`src/rtl/wts_sram_access_sequencer.sv`:
```
// Timed byte read/write sequencer for an external asynchronous SRAM, with a one-entry pending slot.
// Optional last-read cache enabled by defining WTS_SRAM_READ_CACHE_EN.
module wts_sram_access_sequencer #(
  parameter int unsigned SETUP_CYCLES  = 1,
  parameter int unsigned ACCESS_CYCLES = 2,
  parameter int unsigned HOLD_CYCLES   = 1
) (
  input  logic        clk,
  input  logic        reset,
  input  logic        req,
  input  logic        wr,
  input  logic [18:0] address,
  input  logic [7:0]  wdata,
  output logic        busy,
  output logic [7:0]  rdata,
  output logic        rdata_valid,
  output logic        drop_err,
  output logic [18:0] sram_a,
  output logic [7:0]  sram_d_out,
  output logic        sram_d_oe,
  input  logic [7:0]  sram_d_in,
  output logic        sram_ncs,
  output logic        sram_noe,
  output logic        sram_nwe
);

  localparam int unsigned MaxSa = (SETUP_CYCLES > ACCESS_CYCLES) ? SETUP_CYCLES : ACCESS_CYCLES;
  localparam int unsigned MaxCycles = (MaxSa > HOLD_CYCLES) ? MaxSa : HOLD_CYCLES;
  localparam int unsigned CntW = $clog2(MaxCycles) + 1;

  typedef enum logic [1:0] {StIdle, StSetup, StAccess, StHold} state_e;

  state_e            state;
  logic [CntW-1:0]   cnt;
  logic              cur_wr;
  logic              pend_valid;
  logic              pend_wr;
  logic [18:0]       pend_addr;
  logic [7:0]        pend_wdata;

  logic              idle, hold_done, cache_hit;
  logic              start_pend, start_req, launch, store_req, drop, busy_d;
  logic              l_wr;
  logic [18:0]       l_addr;
  logic [7:0]        l_wdata;

`ifdef WTS_SRAM_READ_CACHE_EN
  logic              cache_valid;
  logic [18:0]       cache_addr;
  logic [7:0]        cache_data;
`endif

  always_comb begin
    idle      = (state == StIdle);
    hold_done = (state == StHold) && (cnt == '0);
`ifdef WTS_SRAM_READ_CACHE_EN
    cache_hit = req && !wr && idle && !pend_valid && cache_valid && (address == cache_addr);
`else
    cache_hit = 1'b0;
`endif
    start_pend = pend_valid && (idle || hold_done);
    start_req  = req && idle && !pend_valid && !cache_hit;
    launch     = start_pend || start_req;
    // A req arriving as the pending entry launches refills the freed slot.
    store_req  = req && !start_req && !cache_hit && (!pend_valid || start_pend);
    drop       = req && !start_req && !cache_hit && pend_valid && !start_pend;
    l_wr       = start_pend ? pend_wr    : wr;
    l_addr     = start_pend ? pend_addr  : address;
    l_wdata    = start_pend ? pend_wdata : wdata;
    busy_d     = launch || (!idle && !hold_done) || store_req || (pend_valid && !start_pend);
  end

  always_ff @(posedge clk or posedge reset) begin
    if (reset) begin
      state       <= StIdle;
      cnt         <= '0;
      cur_wr      <= 1'b0;
      pend_valid  <= 1'b0;
      pend_wr     <= 1'b0;
      pend_addr   <= '0;
      pend_wdata  <= '0;
      busy        <= 1'b0;
      rdata       <= '0;
      rdata_valid <= 1'b0;
      drop_err    <= 1'b0;
      sram_a      <= '0;
      sram_d_out  <= '0;
      sram_d_oe   <= 1'b0;
      sram_ncs    <= 1'b1;
      sram_noe    <= 1'b1;
      sram_nwe    <= 1'b1;
`ifdef WTS_SRAM_READ_CACHE_EN
      cache_valid <= 1'b0;
      cache_addr  <= '0;
      cache_data  <= '0;
`endif
    end else begin
      rdata_valid <= 1'b0;
      busy        <= busy_d;
      if (drop) drop_err <= 1'b1;

      if (store_req) begin
        pend_valid <= 1'b1;
        pend_wr    <= wr;
        pend_addr  <= address;
        pend_wdata <= wdata;
      end else if (start_pend) begin
        pend_valid <= 1'b0;
      end

`ifdef WTS_SRAM_READ_CACHE_EN
      if (cache_hit) begin
        rdata       <= cache_data;
        rdata_valid <= 1'b1;
      end
      if (launch && l_wr) cache_valid <= 1'b0;
`endif

      if (launch) begin
        state     <= StSetup;
        cnt       <= CntW'(SETUP_CYCLES - 1);
        cur_wr    <= l_wr;
        sram_a    <= l_addr;
        sram_ncs  <= 1'b0;
        sram_noe  <= 1'b1;
        sram_nwe  <= 1'b1;
        sram_d_oe <= l_wr;
        if (l_wr) sram_d_out <= l_wdata;
      end else begin
        unique case (state)
          StSetup: begin
            if (cnt == '0) begin
              state    <= StAccess;
              cnt      <= CntW'(ACCESS_CYCLES - 1);
              sram_noe <= cur_wr;
              sram_nwe <= !cur_wr;
            end else begin
              cnt <= cnt - CntW'(1);
            end
          end
          StAccess: begin
            if (cnt == '0) begin
              state    <= StHold;
              cnt      <= CntW'(HOLD_CYCLES - 1);
              sram_noe <= 1'b1;
              sram_nwe <= 1'b1;
              if (!cur_wr) begin
                rdata       <= sram_d_in;
                rdata_valid <= 1'b1;
`ifdef WTS_SRAM_READ_CACHE_EN
                cache_valid <= 1'b1;
                cache_addr  <= sram_a;
                cache_data  <= sram_d_in;
`endif
              end
            end else begin
              cnt <= cnt - CntW'(1);
            end
          end
          StHold: begin
            if (cnt == '0) begin
              state     <= StIdle;
              sram_ncs  <= 1'b1;
              sram_d_oe <= 1'b0;
            end else begin
              cnt <= cnt - CntW'(1);
            end
          end
          default: ;
        endcase
      end
    end
  end

endmodule

```
`config.mk`:
```
export PLATFORM = ihp-sg13g2
export DESIGN_NAME = wts_sram_access_sequencer
export DESIGN_NICKNAME = d
export VERILOG_FILES = /design/src/rtl/wts_sram_access_sequencer.sv
export SDC_FILE = /design/constraint.sdc
export NUM_CORES = 1
export LEC_CHECK = 0
export BUFFER_PORTS_ARGS = -buffer_cell sg13g2_buf_2
export CORE_MARGIN = 22
export CORE_UTILIZATION = 54
export DETAILED_ROUTE_END_ITERATION = 10
export GPL_ROUTABILITY_DRIVEN = 0
export GPL_TIMING_DRIVEN = 0
export PLACE_DENSITY_LB_ADDON = 0.3
export SYNTH_ARGS = -nofsm -noshare
export SYNTH_HDL_FRONTEND = slang
export SYNTH_SLANG_ARGS = --single-unit
```
`constraint.sdc`:
```
create_clock -name clk -period 2.1 [get_ports clk]
set_input_delay 0.42 -clock clk [delete_from_list [all_inputs] [get_ports clk]]
set_output_delay 0.42 -clock clk [all_outputs]
set_load 0.02 [all_outputs]
```
# Word-level counts from Yosys, hierarchy flattened
# Index checks and enable logic that the tools add are counted.
[op_classes]
n_addsub = 1
eq_ne = 7
n_mux = 31
n_bitwise = 2
n_reduce_logical = 35
[ops]
columns = ["operator", "n"]
rows = [
  ["$mux 19", 1],
  ["$mux 1", 17],
  ["$mux 2", 8],
  ["$pmux 2 s3", 2],
  ["$logic_and 1x1->1", 10],
  ["$ne 3x3->1 const B", 3],
  ["$mux 8", 1],
  ["$reduce_and 4->1", 2],
  ["$logic_not 1->1", 6],
  ["$logic_or 1x1->1", 6],
  ["$reduce_and 2->1", 3],
  ["$reduce_bool 2->1", 3],
  ["$eq 2x2->1 const B", 2],
  ["$logic_not 2->1", 2],
  ["$pmux 1 s2", 2],
  ["$reduce_bool 4->1", 1],
  ["$ne 3x2->1 const B", 1],
  ["$reduce_and 3->1", 1],
  ["$reduce_bool 3->1", 1],
  ["$eq 2x1->1 const B", 1],
  ["$not 1->1", 2],
  ["$sub 2x1->2 const B", 1],
]
[word_totals]
reg_bits = 76
in_bits = 39
out_inout_bits = 42
elab_cells = 93

# Logic depth before layout (Yosys ltp)
# Gate-level depths: netlist of run 1.
[depth]
ltp_word = 8
ltp_mapped = 7
ltp_nobuf = 4

# Least setup slack after synthesis of run 1
# No wires, ideal clock.
[synth_path]
kind = "register to register"
startpoint = "register cnt[0]"
endpoint = "register sram_a[12]"
setup_ns = 0.118
t_arrival_ns = 1.014
t_required_ns = 1.982
setup_slack_ns = 0.968
path_stages_with_launch = 8
n_path_buf = 3
period_less_slack_ns = 1.132
path_cell_list = "dfrbpq_1 -> or2_1 -> buf_4 -> o21ai_1 -> nand2_2 -> buf_8 -> buf_16 -> mux2_1"
[synth_between]
elab_chain_len = 5
elab_cells_between_ends = 6
classes_between = "mux (1); reduce/logical (5)"
[synth_rtl]
columns = ["element", "line", "text"]
rows = [
  ["from (decl)", "34", "logic [CntW-1:0] cnt;"],
  ["from (signal assigned)", "121", "cnt <= CntW'(SETUP_CYCLES - 1);"],
  ["from (signal assigned)", "134", "cnt <= CntW'(ACCESS_CYCLES - 1);"],
  ["from (signal assigned)", "138", "cnt <= cnt - CntW'(1);"],
  ["$logic_not 2->1 (*)", "55", "hold_done = (state == StHold) && (cnt == '0);"],
  ["$logic_and 1x1->1 (*)", "55", ""],
  ["$logic_or 1x1->1 (*)", "61", "start_pend = pend_valid && (idle || hold_done);"],
  ["$logic_and 1x1->1 (*)", "61", ""],
  ["$mux 19 / $logic_or 1x1->1 (equally long branches)", "68, 63", ""],
  ["to (signal assigned)", "123", "sram_a <= l_addr;"],
  ["to (decl)", "18", "output logic [18:0] sram_a,"],
]
# Every way passes the cells marked *; elsewhere a longest branch is shown, timed or not.
# A chain may end at the register's enable or synchronous reset.

# Worst setup path in the final report of run 1
[layout_path]
startpoint = "register state[1]"
endpoint = "register pend_addr[1]"
[layout_between]
elab_chain_len = 6
elab_cells_between_ends = 11
classes_between = "eq/ne (1); reduce/logical (10)"
[layout_rtl]
columns = ["element", "line", "text"]
rows = [
  ["from (decl)", "33", "state_e state;"],
  ["from (signal assigned)", "75", "state <= StIdle;"],
  ["from (signal assigned)", "120", "state <= StSetup;"],
  ["from (signal assigned)", "133", "state <= StAccess;"],
  ["$eq 2x2->1 / $logic_not 2->1 (equally long branches)", "55, 54", ""],
  ["$logic_and 1x1->1, on equally long branches", "55, 62", ""],
  ["$logic_or 1x1->1 / $logic_and 1x1->1 (equally long branches)", "61, 62", ""],
  ["$logic_and 1x1->1 / $logic_not 1->1 (equally long branches)", "61, 65", ""],
  ["$logic_or 1x1->1 / $logic_and 1x1->1 (equally long branches)", "65", "store_req = req && !start_req && !cache_hit && (!pend_valid || start_pend);"],
  ["$logic_and 1x1->1 (*)", "65", ""],
  ["to (signal assigned)", "105", "pend_addr <= address;"],
  ["to (decl)", "38", "logic [18:0] pend_addr;"],
]
# Marks and branches as above.

==> results of run 1 <==
-- power breakdown --
part           internal [mW]  switching, mW
clock                  0.579          0.374
sequential              2.93          0.220
combinational           1.24          0.947
total                   4.75           1.54
-- cell type report --
type / count / area [µm²]
flip-flops and latches: 76 / 3723
clock buffers: 17 / 391.9
repair buffers: 106 / 916.3
multi-input cells: 147 / 2105
clock inverters: 4 / 21.77
fillers: 526 / 3761
inverters: 24 / 130.6
plain buffers: 15 / 228.6
-- synthesized netlist by cell type --
cell / count / area share, %
buf_16: 1 / 0.73
buf_4: 6 / 1.4
a21oi_1: 4 / 0.59
mux2_2: 17 / 5.5
or2_1: 2 / 0.29
nor3_1: 3 / 0.44
or4_2: 1 / 0.26
mux2_1: 59 / 17
and2_1: 4 / 0.59
a221oi_1: 9 / 2.1
buf_8: 2 / 0.76
or2_2: 2 / 0.35
inv_1: 24 / 2.1
o21ai_1: 10 / 1.5
nand3b_1: 1 / 0.21
nor2b_1: 1 / 0.15
nor2_1: 15 / 1.8
nand2_1: 6 / 0.70
a22oi_1: 2 / 0.35
buf_2: 3 / 0.44
a21o_1: 3 / 0.62
xnor2_1: 1 / 0.23
nand3_1: 3 / 0.44
buf_1: 3 / 0.35
dfrbpq_1: 76 / 60
nor2_2: 1 / 0.18
nand2b_1: 1 / 0.15
nand2_2: 2 / 0.35
-- worst paths after layout --
check,startpoint,endpoint,cells past startpoint
worst max-delay path,state[1],pend_addr[1],10
worst min-delay path,wdata[7],sram_d_out[7],3
worst max register to register,state[1],pend_addr[1],10
worst min register to register,drop_err,drop_err,2
max in group asynchronous,reset,pend_wdata[5],5
min in group asynchronous,reset,sram_d_out[2],3
-- flip-flops by register name, summed over array words and instances (netlist names) --
signal       flops
sram_d_out       8
sram_ncs         1
rdata_valid      1
pend_valid       1
sram_noe         1
sram_d_oe        1
pend_wr          1
rdata            8
sram_nwe         1
busy             1
state            2
drop_err         1
sram_a          19
cur_wr           1
pend_addr       19
pend_wdata       8
cnt              2
-- routing by layer --
metal / wire, µm / up-vias
Metal2: 5911 / 1046
Metal1: - / 1221
Metal4: 95 / 0
Metal5: 0 / -
Metal3: 5313 / 23
-- kinds of logic after synthesis --
kind of cell              Yosys count  share of synthesized area [%]
and+or+nand+nor                    42                          5.865
muxes                              76                          22.79
DFF                                76                          60.18
buffers and inverters              39                          5.807
xor gates and xnor gates            1                         0.2346
AOI/OAI and AO/OA                  28                          5.131
-- what timing repair did --
| item | 4_1_cts | 5_1_grt |
|---|---|---|
| setup endpoints to repair | 0 | 6 |
| hold endpoints to repair | 0 | 0 |
| hold buffers | 0 | 0 |
| setup buffers | 0 | 2 |
-- worst min-delay path, stage by stage --
cell and delay, ps:
buf_2 60, nor2_1 60, a221oi_1 40
==> results.ini, run 1 <==
[worst_setup_path]
slowest_stage = buf_1
r2r_slack_ps = 180
start_kind = flip-flop
worstPathMaxFanout = 8
crit_chain = buf_8 -> buf_1 -> nor2_2 -> mux2_1 -> o21ai_1 -> buf_4 -> buf_1 -> buf_2 -> buf_1 -> mux2_1
cpLargestDelayFamily = buffers and inverters
critical_path_class = reg -> reg
path_buf_inv = 6
worstPathArrival_ps = 2130
max_stage_delay_ps = 230
cp.required_ps = 2310
end_kind = flip-flop
cp_common_cell = buf_1

[yosys]
ys_seq_area_share_pct = 60.18
yosysUniqueCellTypes = 28
synth_nets = 301
synth-seq-cells = 76
ys_warn_count = 1
syn_inst = 262
synth_area_per_cell_um2 = 23.61
synth.cell_area_um2 = 6187

[global_route]
antenna_found_initial = 0
grt.metal3_usage_pct = 11.43
grt.metal2_usage_pct = 17.50
globalRouteTotalUtil_pct = 7.051
grt_pass1_wl_um = 17210
grt_pass1_vias = 2567
top_usage_layer = Metal2
grt_max_degree = 17
gr-total-overflow = 0
grt_util_metal4_pct = 0

[finish]
antenna_cells = 0
instances_no_fill = 389
area_growth_pct = 21.50
final_nets = 426
stdcell_area_um2 = 7517
layout_common_cells = buf_2, dfrbpq_1, mux2_1
final_common_cell = buf_2
drive_above_1_share_pct = 34.19
post-route-util_pct = 66.65

[sta]
drv_fanout = 1
worst_slew_margin_rel_pct = 87.00
layout_setup_ws_ps = 184.8
fmax_mhz = 522.1
finalCritPeriodShare_pct = 91.20
rsz0062_at_grt = no
hold_viol = 0
period_needed_ps = 1915
final.setup.tns_ps = 0
maxSlewViolCount = 0
hold_slack_ps = 274.9
worst_slew_pin_slew_ps = 326.0
finClkSkew_ps = 5.484
setup_viol = 0

[cts]
ctsHtreeMaxLevel = 4
clock_sinks = 76
tritoncts = done
insertion_delay_ps = 340
cts_buffer_depth = 2
cts_root_buf = buf_4
cts_buffers = 17
cts_resized = 0
cts.clk_slew.worst_paths_ps = 30

[placed_design]
postPlaceCellArea_um2 = 7087
hpwlAfterDp_um = 8559
dp.cells = 366
pre_cts_ws_ps = 118.8
portBuffers = 80

[floorplan]
die_w_um = 151.0
coreArea_um2 = 11280
die_area_um2 = 22810
ioPinCount = 81
n_tap_cell = 0
initial_core_util_pct = 54.86
fp.dieH_um = 151.0
std_cell_rows = 28

[power]
power.density_nw_per_um2 = 837.1
finalPower_mw = 6.293
peakVddDrop_mv = 6.723
leakagePower_nw = 292.9

[detailed_routing]
routed-via-count = 2290
vias_per_cell = 5.887
drt_iter0_markers = 105
dr.pass1.iters = 4
wl_um = 11320
routedWlPerCell_um = 29.10
ant_nets = 0
drc = 0

[outcome]
status = complete, but fails checks
violations = fanout limit

[job]
maxCapViolCount = 0

[hold_path]
hold_class = in -> reg

Power figures use the tool's default switching activity.
==> run 2: changes to the inputs <==
==> constraint.sdc (replaced) <==
create_clock -name clk -period 2.4 [get_ports clk]
set_input_delay 0.48 -clock clk [delete_from_list [all_inputs] [get_ports clk]]
set_output_delay 0.48 -clock clk [all_outputs]
set_load 0.02 [all_outputs]
==> results.ini, run 2 (synthesized netlist as in run 1, its figures left out) <==
[detailed_routing]
wl_um = 11290  ; -0.31%
ant_nets = 0  ; unchanged
wl_metal4_um = 84  ; -12%
metal2Wirelength_um = 5910  ; about the same
route.metal3.wl_um = 5290  ; -0.43%
drt_iter0_markers = 108  ; +2.9%
routed-via-count = 2274  ; -0.70%
drc = 0  ; unchanged
dr.pass1.iters = 4  ; unchanged
vias_per_cell = 5.876  ; -0.19%
routedWlPerCell_um = 29.16  ; +0.21%

[floorplan]
coreArea_um2 = 11280  ; unchanged
ioPinCount = 81  ; unchanged
fp.dieH_um = 151.0  ; unchanged
std_cell_rows = 28  ; unchanged
n_tap_cell = 0  ; unchanged
die_area_um2 = 22810  ; unchanged
initial_core_util_pct = 54.86  ; unchanged
die_w_um = 151.0  ; unchanged

[cts]
cts_resized = 0  ; unchanged
cts_setup_buffers = 0  ; unchanged
cts_buffer_depth = 2  ; unchanged
tritoncts = done
cts_root_buf = buf_4
insertion_delay_ps = 340  ; about the same
ctsHtreeMaxLevel = 4  ; unchanged
cts.clk_slew.worst_paths_ps = 30  ; about the same
cts_buffers = 17  ; unchanged
cts.hold.buffers_added = 0  ; unchanged
clock_sinks = 76  ; unchanged

[placed_design]
pre_cts_ws_ps = 418.8  ; +300.0 ps
hpwlAfterDp_um = 8559  ; unchanged
dp.cells = 366  ; unchanged
portBuffers = 80  ; unchanged

[sta]
fmax_mhz = 503.0  ; -3.7%
worst_slew_margin_rel_pct = 84.53  ; -2.5 points
hold_viol = 0  ; unchanged
setup_viol = 0  ; unchanged
rsz0062_at_grt = no
finClkSkew_ps = 4.977  ; -0.5072 ps
finalCritPeriodShare_pct = 82.84  ; -8.4 points
maxSlewViolCount = 0  ; unchanged
layout_setup_ws_ps = 411.9  ; +227.1 ps
period_needed_ps = 1988  ; +72.93 ps
drv_fanout = 1  ; unchanged
worst_slew_pin_slew_ps = 388.0  ; +61.98 ps

[worst_setup_path]
rr_worst_depth = 10  ; unchanged
r2r-end = sram_a[7]
worstPathMaxFanout = 8  ; unchanged
start_kind = flip-flop
end_kind = flip-flop
r2r_start = state[1]
r2r_slack_ps = 410  ; +230 ps
cp.required_ps = 2620  ; +310 ps
critical_path_class = reg -> reg
worstPathArrival_ps = 2210  ; +80 ps

[global_route]
grt_pass1_wl_um = 17210  ; unchanged
grt_pass1_vias = 2567  ; unchanged
grt_max_degree = 17  ; unchanged
antenna_found_initial = 0  ; unchanged
globalRouteTotalUtil_pct = 7.051  ; unchanged
gr-total-overflow = 0  ; unchanged

[hold_path]
hold_end = drop_err
hold_class = reg -> reg
min_from = drop_err
worstHoldPathCells = 2  ; -1

[finish]
area_growth_pct = 21.23
antenna_cells = 0  ; unchanged
instances_no_fill = 387  ; -0.51%
fillers = 526  ; unchanged
drive_above_1_share_pct = 34.11  ; -0.082 points
final_common_cell = buf_2
register_area_um2 = 3723  ; unchanged
final_nets = 424  ; -0.47%
multi_input_area_um2 = 2105  ; unchanged
layout_common_cells = buf_2, dfrbpq_1, mux2_1
largestRegisters = pend_addr (19), sram_a (19)

[power]
peakVddDrop_mv = 5.661  ; -16%
power.density_nw_per_um2 = 732.2  ; -13%
leakagePower_nw = 293.8  ; +0.31%

[outcome]
violations = fanout limit
status = complete, but fails checks

[job]
maxCapViolCount = 0  ; unchanged

## run 2: cell types whose count changed in the layout (fill, tap and decap cells not counted)
cell   previous run  this run
buf_2            84        83
buf_1            28        27
## run 2: metal layers
| layer | up-vias | part of all wire, % | track usage [%] |
|---|---|---|---|
| Metal1 | 1218 | - | - |
| Metal2 | 1035 | 52 | 17.50 |
| Metal3 | 21 | 47 | 11.43 |
| Metal4 | 0 | 0.74 | 0 |
| Metal5 | - | 0 | 0 |
## run 2: where the power goes
| group | switching (mW) | total, mW | internal (mW) |
|---|---|---|---|
| sequential | 0.193 | 2.76 | 2.57 |
| clock | 0.327 | 0.834 | 0.507 |
| combinational | 0.825 | 1.90 | 1.07 |
| total | 1.35 | 5.49 | 4.15 |
## run 2: worst max-delay path: stages (launching register included)
cell	delay, ps
dfrbpq_1	190
buf_8	70
buf_1	160
nand2_2	120
o21ai_1	340
nand2_2	120
buf_8	100
buf_1	230
buf_16	140
buf_1	200
mux2_1	180
## run 2: final cells by class
class	instances	share of cell area [%]
buffer	15	3.048
clock buffer	17	5.225
clock inverter	4	0.2903
inverter	24	1.742
multi-input combinational	147	28.06
sequential	76	49.64
timing repair buffer	104	12.00
## run 2: worst max-delay path by stage
stage,startpoint,end,slack (ps),cells past startpoint
floorplan,reset,busy,390,1
global placement,reset,rdata[6],-110,2
detailed placement,state[1],sram_a[11],420,10
CTS,state[1],sram_a[8],400,10
global route,state[1],sram_a[7],270,10
finish,state[1],sram_a[7],410,10
## run 2: through the flow
stage          area [µm²]  power [mW]  TNS, ps  utilization [%]  hold slack (ps)
2_1_floorplan        6187       4.120        0                -            275.3
3_3_place_gp         6913       4.587    -7261            61.29            269.1
3_5_place_dp         7087       4.697        0            62.84            291.0
4_1_cts              7501       5.546        0            66.51            301.9
5_1_grt              7501       5.754        0            66.51            302.8
6_report             7501       5.492        0            66.51            293.4
==> run 3: changes to the inputs <==
--- a/config.mk
+++ b/config.mk
@@ -5,6 +5,7 @@
 export SDC_FILE = /design/constraint.sdc
 export NUM_CORES = 1
 export LEC_CHECK = 0
+export ABC_AREA = 1
 export BUFFER_PORTS_ARGS = -buffer_cell sg13g2_buf_2
 export CORE_MARGIN = 22
 export CORE_UTILIZATION = 54
==> constraint.sdc (replaced) <==
create_clock -name clk -period 2 [get_ports clk]
set_input_delay 0.4 -clock clk [delete_from_list [all_inputs] [get_ports clk]]
set_output_delay 0.4 -clock clk [all_outputs]
set_load 0.02 [all_outputs]
==> results.ini, run 3 <==
[yosys]
synth-seq-cells = 76  ; unchanged
synth_area_leader_cell = dfrbpq_1
ys_seq_area_share_pct = 61.44  ; +1.3 points
yosys-top-cells-count = nand2_1, dfrbpq_1, nand3_1
synth_flop_cell = dfrbpq_1
synth.cell_area_um2 = 6060  ; -2.1%
ys_warn_count = 1  ; unchanged
synth.area.top_cells = dfrbpq_1, nand2_1, mux2_1
synth_area_per_cell_um2 = 18.59  ; -21%
synth.most_common_cell = nand2_1
syn_inst = 326  ; +24%
netlist.area_leader.share_pct = 61.44  ; +1.3 points
synth_nets = 365  ; +21%
yosysUniqueCellTypes = 18  ; -36%

[cts]
clock_sinks = 76  ; unchanged
cts_root_buf = buf_4
cts.clk_slew.worst_paths_ps = 30  ; about the same
cts_buffer_depth = 2  ; unchanged
cts_setup_buffers = 0  ; unchanged
cts_buffers = 17  ; unchanged
cts.hold.buffers_added = 0  ; unchanged
insertion_delay_ps = 330  ; about the same
tritoncts = done
ctsHtreeMaxLevel = 4  ; unchanged
cts_resized = 0  ; unchanged

[placed_design]
hpwlAfterDp_um = 9395  ; +9.8%
portBuffers = 80  ; unchanged
pre_cts_ws_ps = 295.4  ; -123.4 ps

[detailed_routing]
ant_nets = 0  ; unchanged
routed-via-count = 2651  ; +17%
dr.pass1.iters = 4  ; unchanged
route.metal3.wl_um = 5273  ; -0.32%
metal2Wirelength_um = 6561  ; +11%
drc = 0  ; unchanged
wl_um = 12030  ; +6.6%
vias_per_cell = 5.801  ; -1.3%
wl_metal4_um = 173  ; +110%
routedWlPerCell_um = 26.32  ; -9.7%
drt_iter0_markers = 163  ; +51%

[sta]
rsz0062_at_grt = no
worst_slew_margin_rel_pct = 89.89  ; +5.4 points
maxSlewViolCount = 0  ; unchanged
layout_setup_ws_ps = 377.4  ; -34.50 ps
finalCritPeriodShare_pct = 81.13  ; -1.7 points
period_needed_ps = 1623  ; -365.5 ps
drv_fanout = 1  ; unchanged
fmax_mhz = 616.3  ; +23%
hold_slack_ps = 262.9  ; -30.57 ps
worst_slew_pin_slew_ps = 253.6  ; -134.4 ps
hold_viol = 0  ; unchanged
setup_viol = 0  ; unchanged
finClkSkew_ps = 3.371  ; -1.606 ps

[global_route]
grt_pass1_wl_um = 18680  ; +8.6%
grt_max_degree = 17  ; unchanged
globalRouteTotalUtil_pct = 7.634  ; +0.58 points
antenna_found_initial = 0  ; unchanged
gr-total-overflow = 0  ; unchanged
grt_pass1_vias = 2850  ; +11%

[power]
power.density_nw_per_um2 = 859.5  ; +17%
leakagePower_nw = 258.7  ; -12%
finalPower_mw = 6.375  ; +16%
peakVddDrop_mv = 8.169  ; +44%

[finish]
multi_input_area_um2 = 1987  ; -5.6%
fillers = 519  ; -1.3%
final_common_cell = buf_2
register_area_um2 = 3723  ; unchanged
area_growth_pct = 22.40
antenna_cells = 0  ; unchanged
post-route-util_pct = 68.82  ; +2.3 points
largestRegisters = pend_addr (19), sram_a (19)
final_nets = 494  ; +17%
layout_common_cells = buf_2, nand2_1, dfrbpq_1
drive_above_1_share_pct = 26.70  ; -7.4 points

[floorplan]
coreArea_um2 = 10780  ; -4.4%
std_cell_rows = 27  ; -3.6%
n_tap_cell = 0  ; unchanged
die_w_um = 149.9  ; -0.73%
ioPinCount = 81  ; unchanged
die_area_um2 = 22480  ; -1.5%
initial_core_util_pct = 56.23  ; +1.4 points
fp.dieH_um = 149.9  ; -0.73%

[outcome]
status = complete, but fails checks
violations = fanout limit

[worst_setup_path]
critical_path_class = reg -> reg
crit_chain = nor2_2 -> nand2_2 -> nand3_1 -> nand2_1 -> buf_4 -> buf_1 -> buf_4 -> buf_1 -> mux2_1
path_buf_inv = 4  ; -2
cp.required_ps = 2210  ; -410 ps
worstPathMaxFanout = 8  ; unchanged
slowest_stage = dfrbpq_1
start_kind = flip-flop
worstPathArrival_ps = 1840  ; -370 ps
max_stage_delay_ps = 230  ; -110 ps
end_kind = flip-flop
cpLargestDelayFamily = buffers and inverters

[hold_path]
hold_class = in -> reg

[job]
maxCapViolCount = 0  ; unchanged

==> run 3: cell type report <==
| class | instances | area share [%] |
|---|---|---|
| clock buffer | 17 | 5.284 |
| inverter | 27 | 2.055 |
| clock inverter | 4 | 0.2935 |
| sequential | 76 | 50.20 |
| multi-input combinational | 207 | 26.79 |
| timing repair buffer | 110 | 12.72 |
| buffer | 16 | 2.666 |
==> run 3: power by group <==
group | internal [mW] | total, mW | switching [mW]
sequential | 3.08 | 3.30 | 0.223
combinational | 0.906 | 2.08 | 1.17
clock | 0.608 | 0.995 | 0.387
==> run 3: final timing paths <==
path	start	to	slack, ps	depth (start not counted)
hold / removal	wdata[3]	pend_wdata[3]	260	3
setup / recovery	cnt[0]	pend_wr	380	9
setup reg to reg	cnt[0]	pend_wr	380	9
hold reg to reg	sram_noe	sram_noe	290	2
max in group asynchronous	reset	sram_d_out[6]	920	5
min in group asynchronous	reset	sram_a[1]	500	3
==> run 3: per-stage QoR <==
stage | setup TNS [ps] | instance area (µm²) | std cells
3_3_place_gp | -35380 | 6786 | 406
5_1_grt | 0 | 7417 | 457
4_1_cts | 0 | 7417 | 457
6_report | 0 | 7417 | 457
3_5_place_dp | 0 | 7004 | 436
2_1_floorplan | 0 | 6060 | 326
==> run 3: tightest hold or removal path: cells and delay by family <==
kind / cells / cell delay, ps
buffers and inverters: 2 / 100
AO/OA/AOI/OAI: 1 / 60
==> run 3: kinds of logic after synthesis <==
kind of cell / Yosys count / share of synthesized area [%]
AO/OA/AOI/OAI: 25 / 3.802
buffers and inverters: 43 / 5.778
flip-flops: 76 / 61.44
multiplexers: 28 / 8.383
AND/OR/NAND/NOR: 154 / 20.60
==> run 3: layer usage <==
metal / share of wire (%) / global-route usage (%) / vias to the layer above
Metal5: 0.17 / 0 / -
Metal1: - / - / 1394
Metal4: 1.4 / 0 / 2
Metal2: 55 / 19.50 / 1209
Metal3: 44 / 11.96 / 46
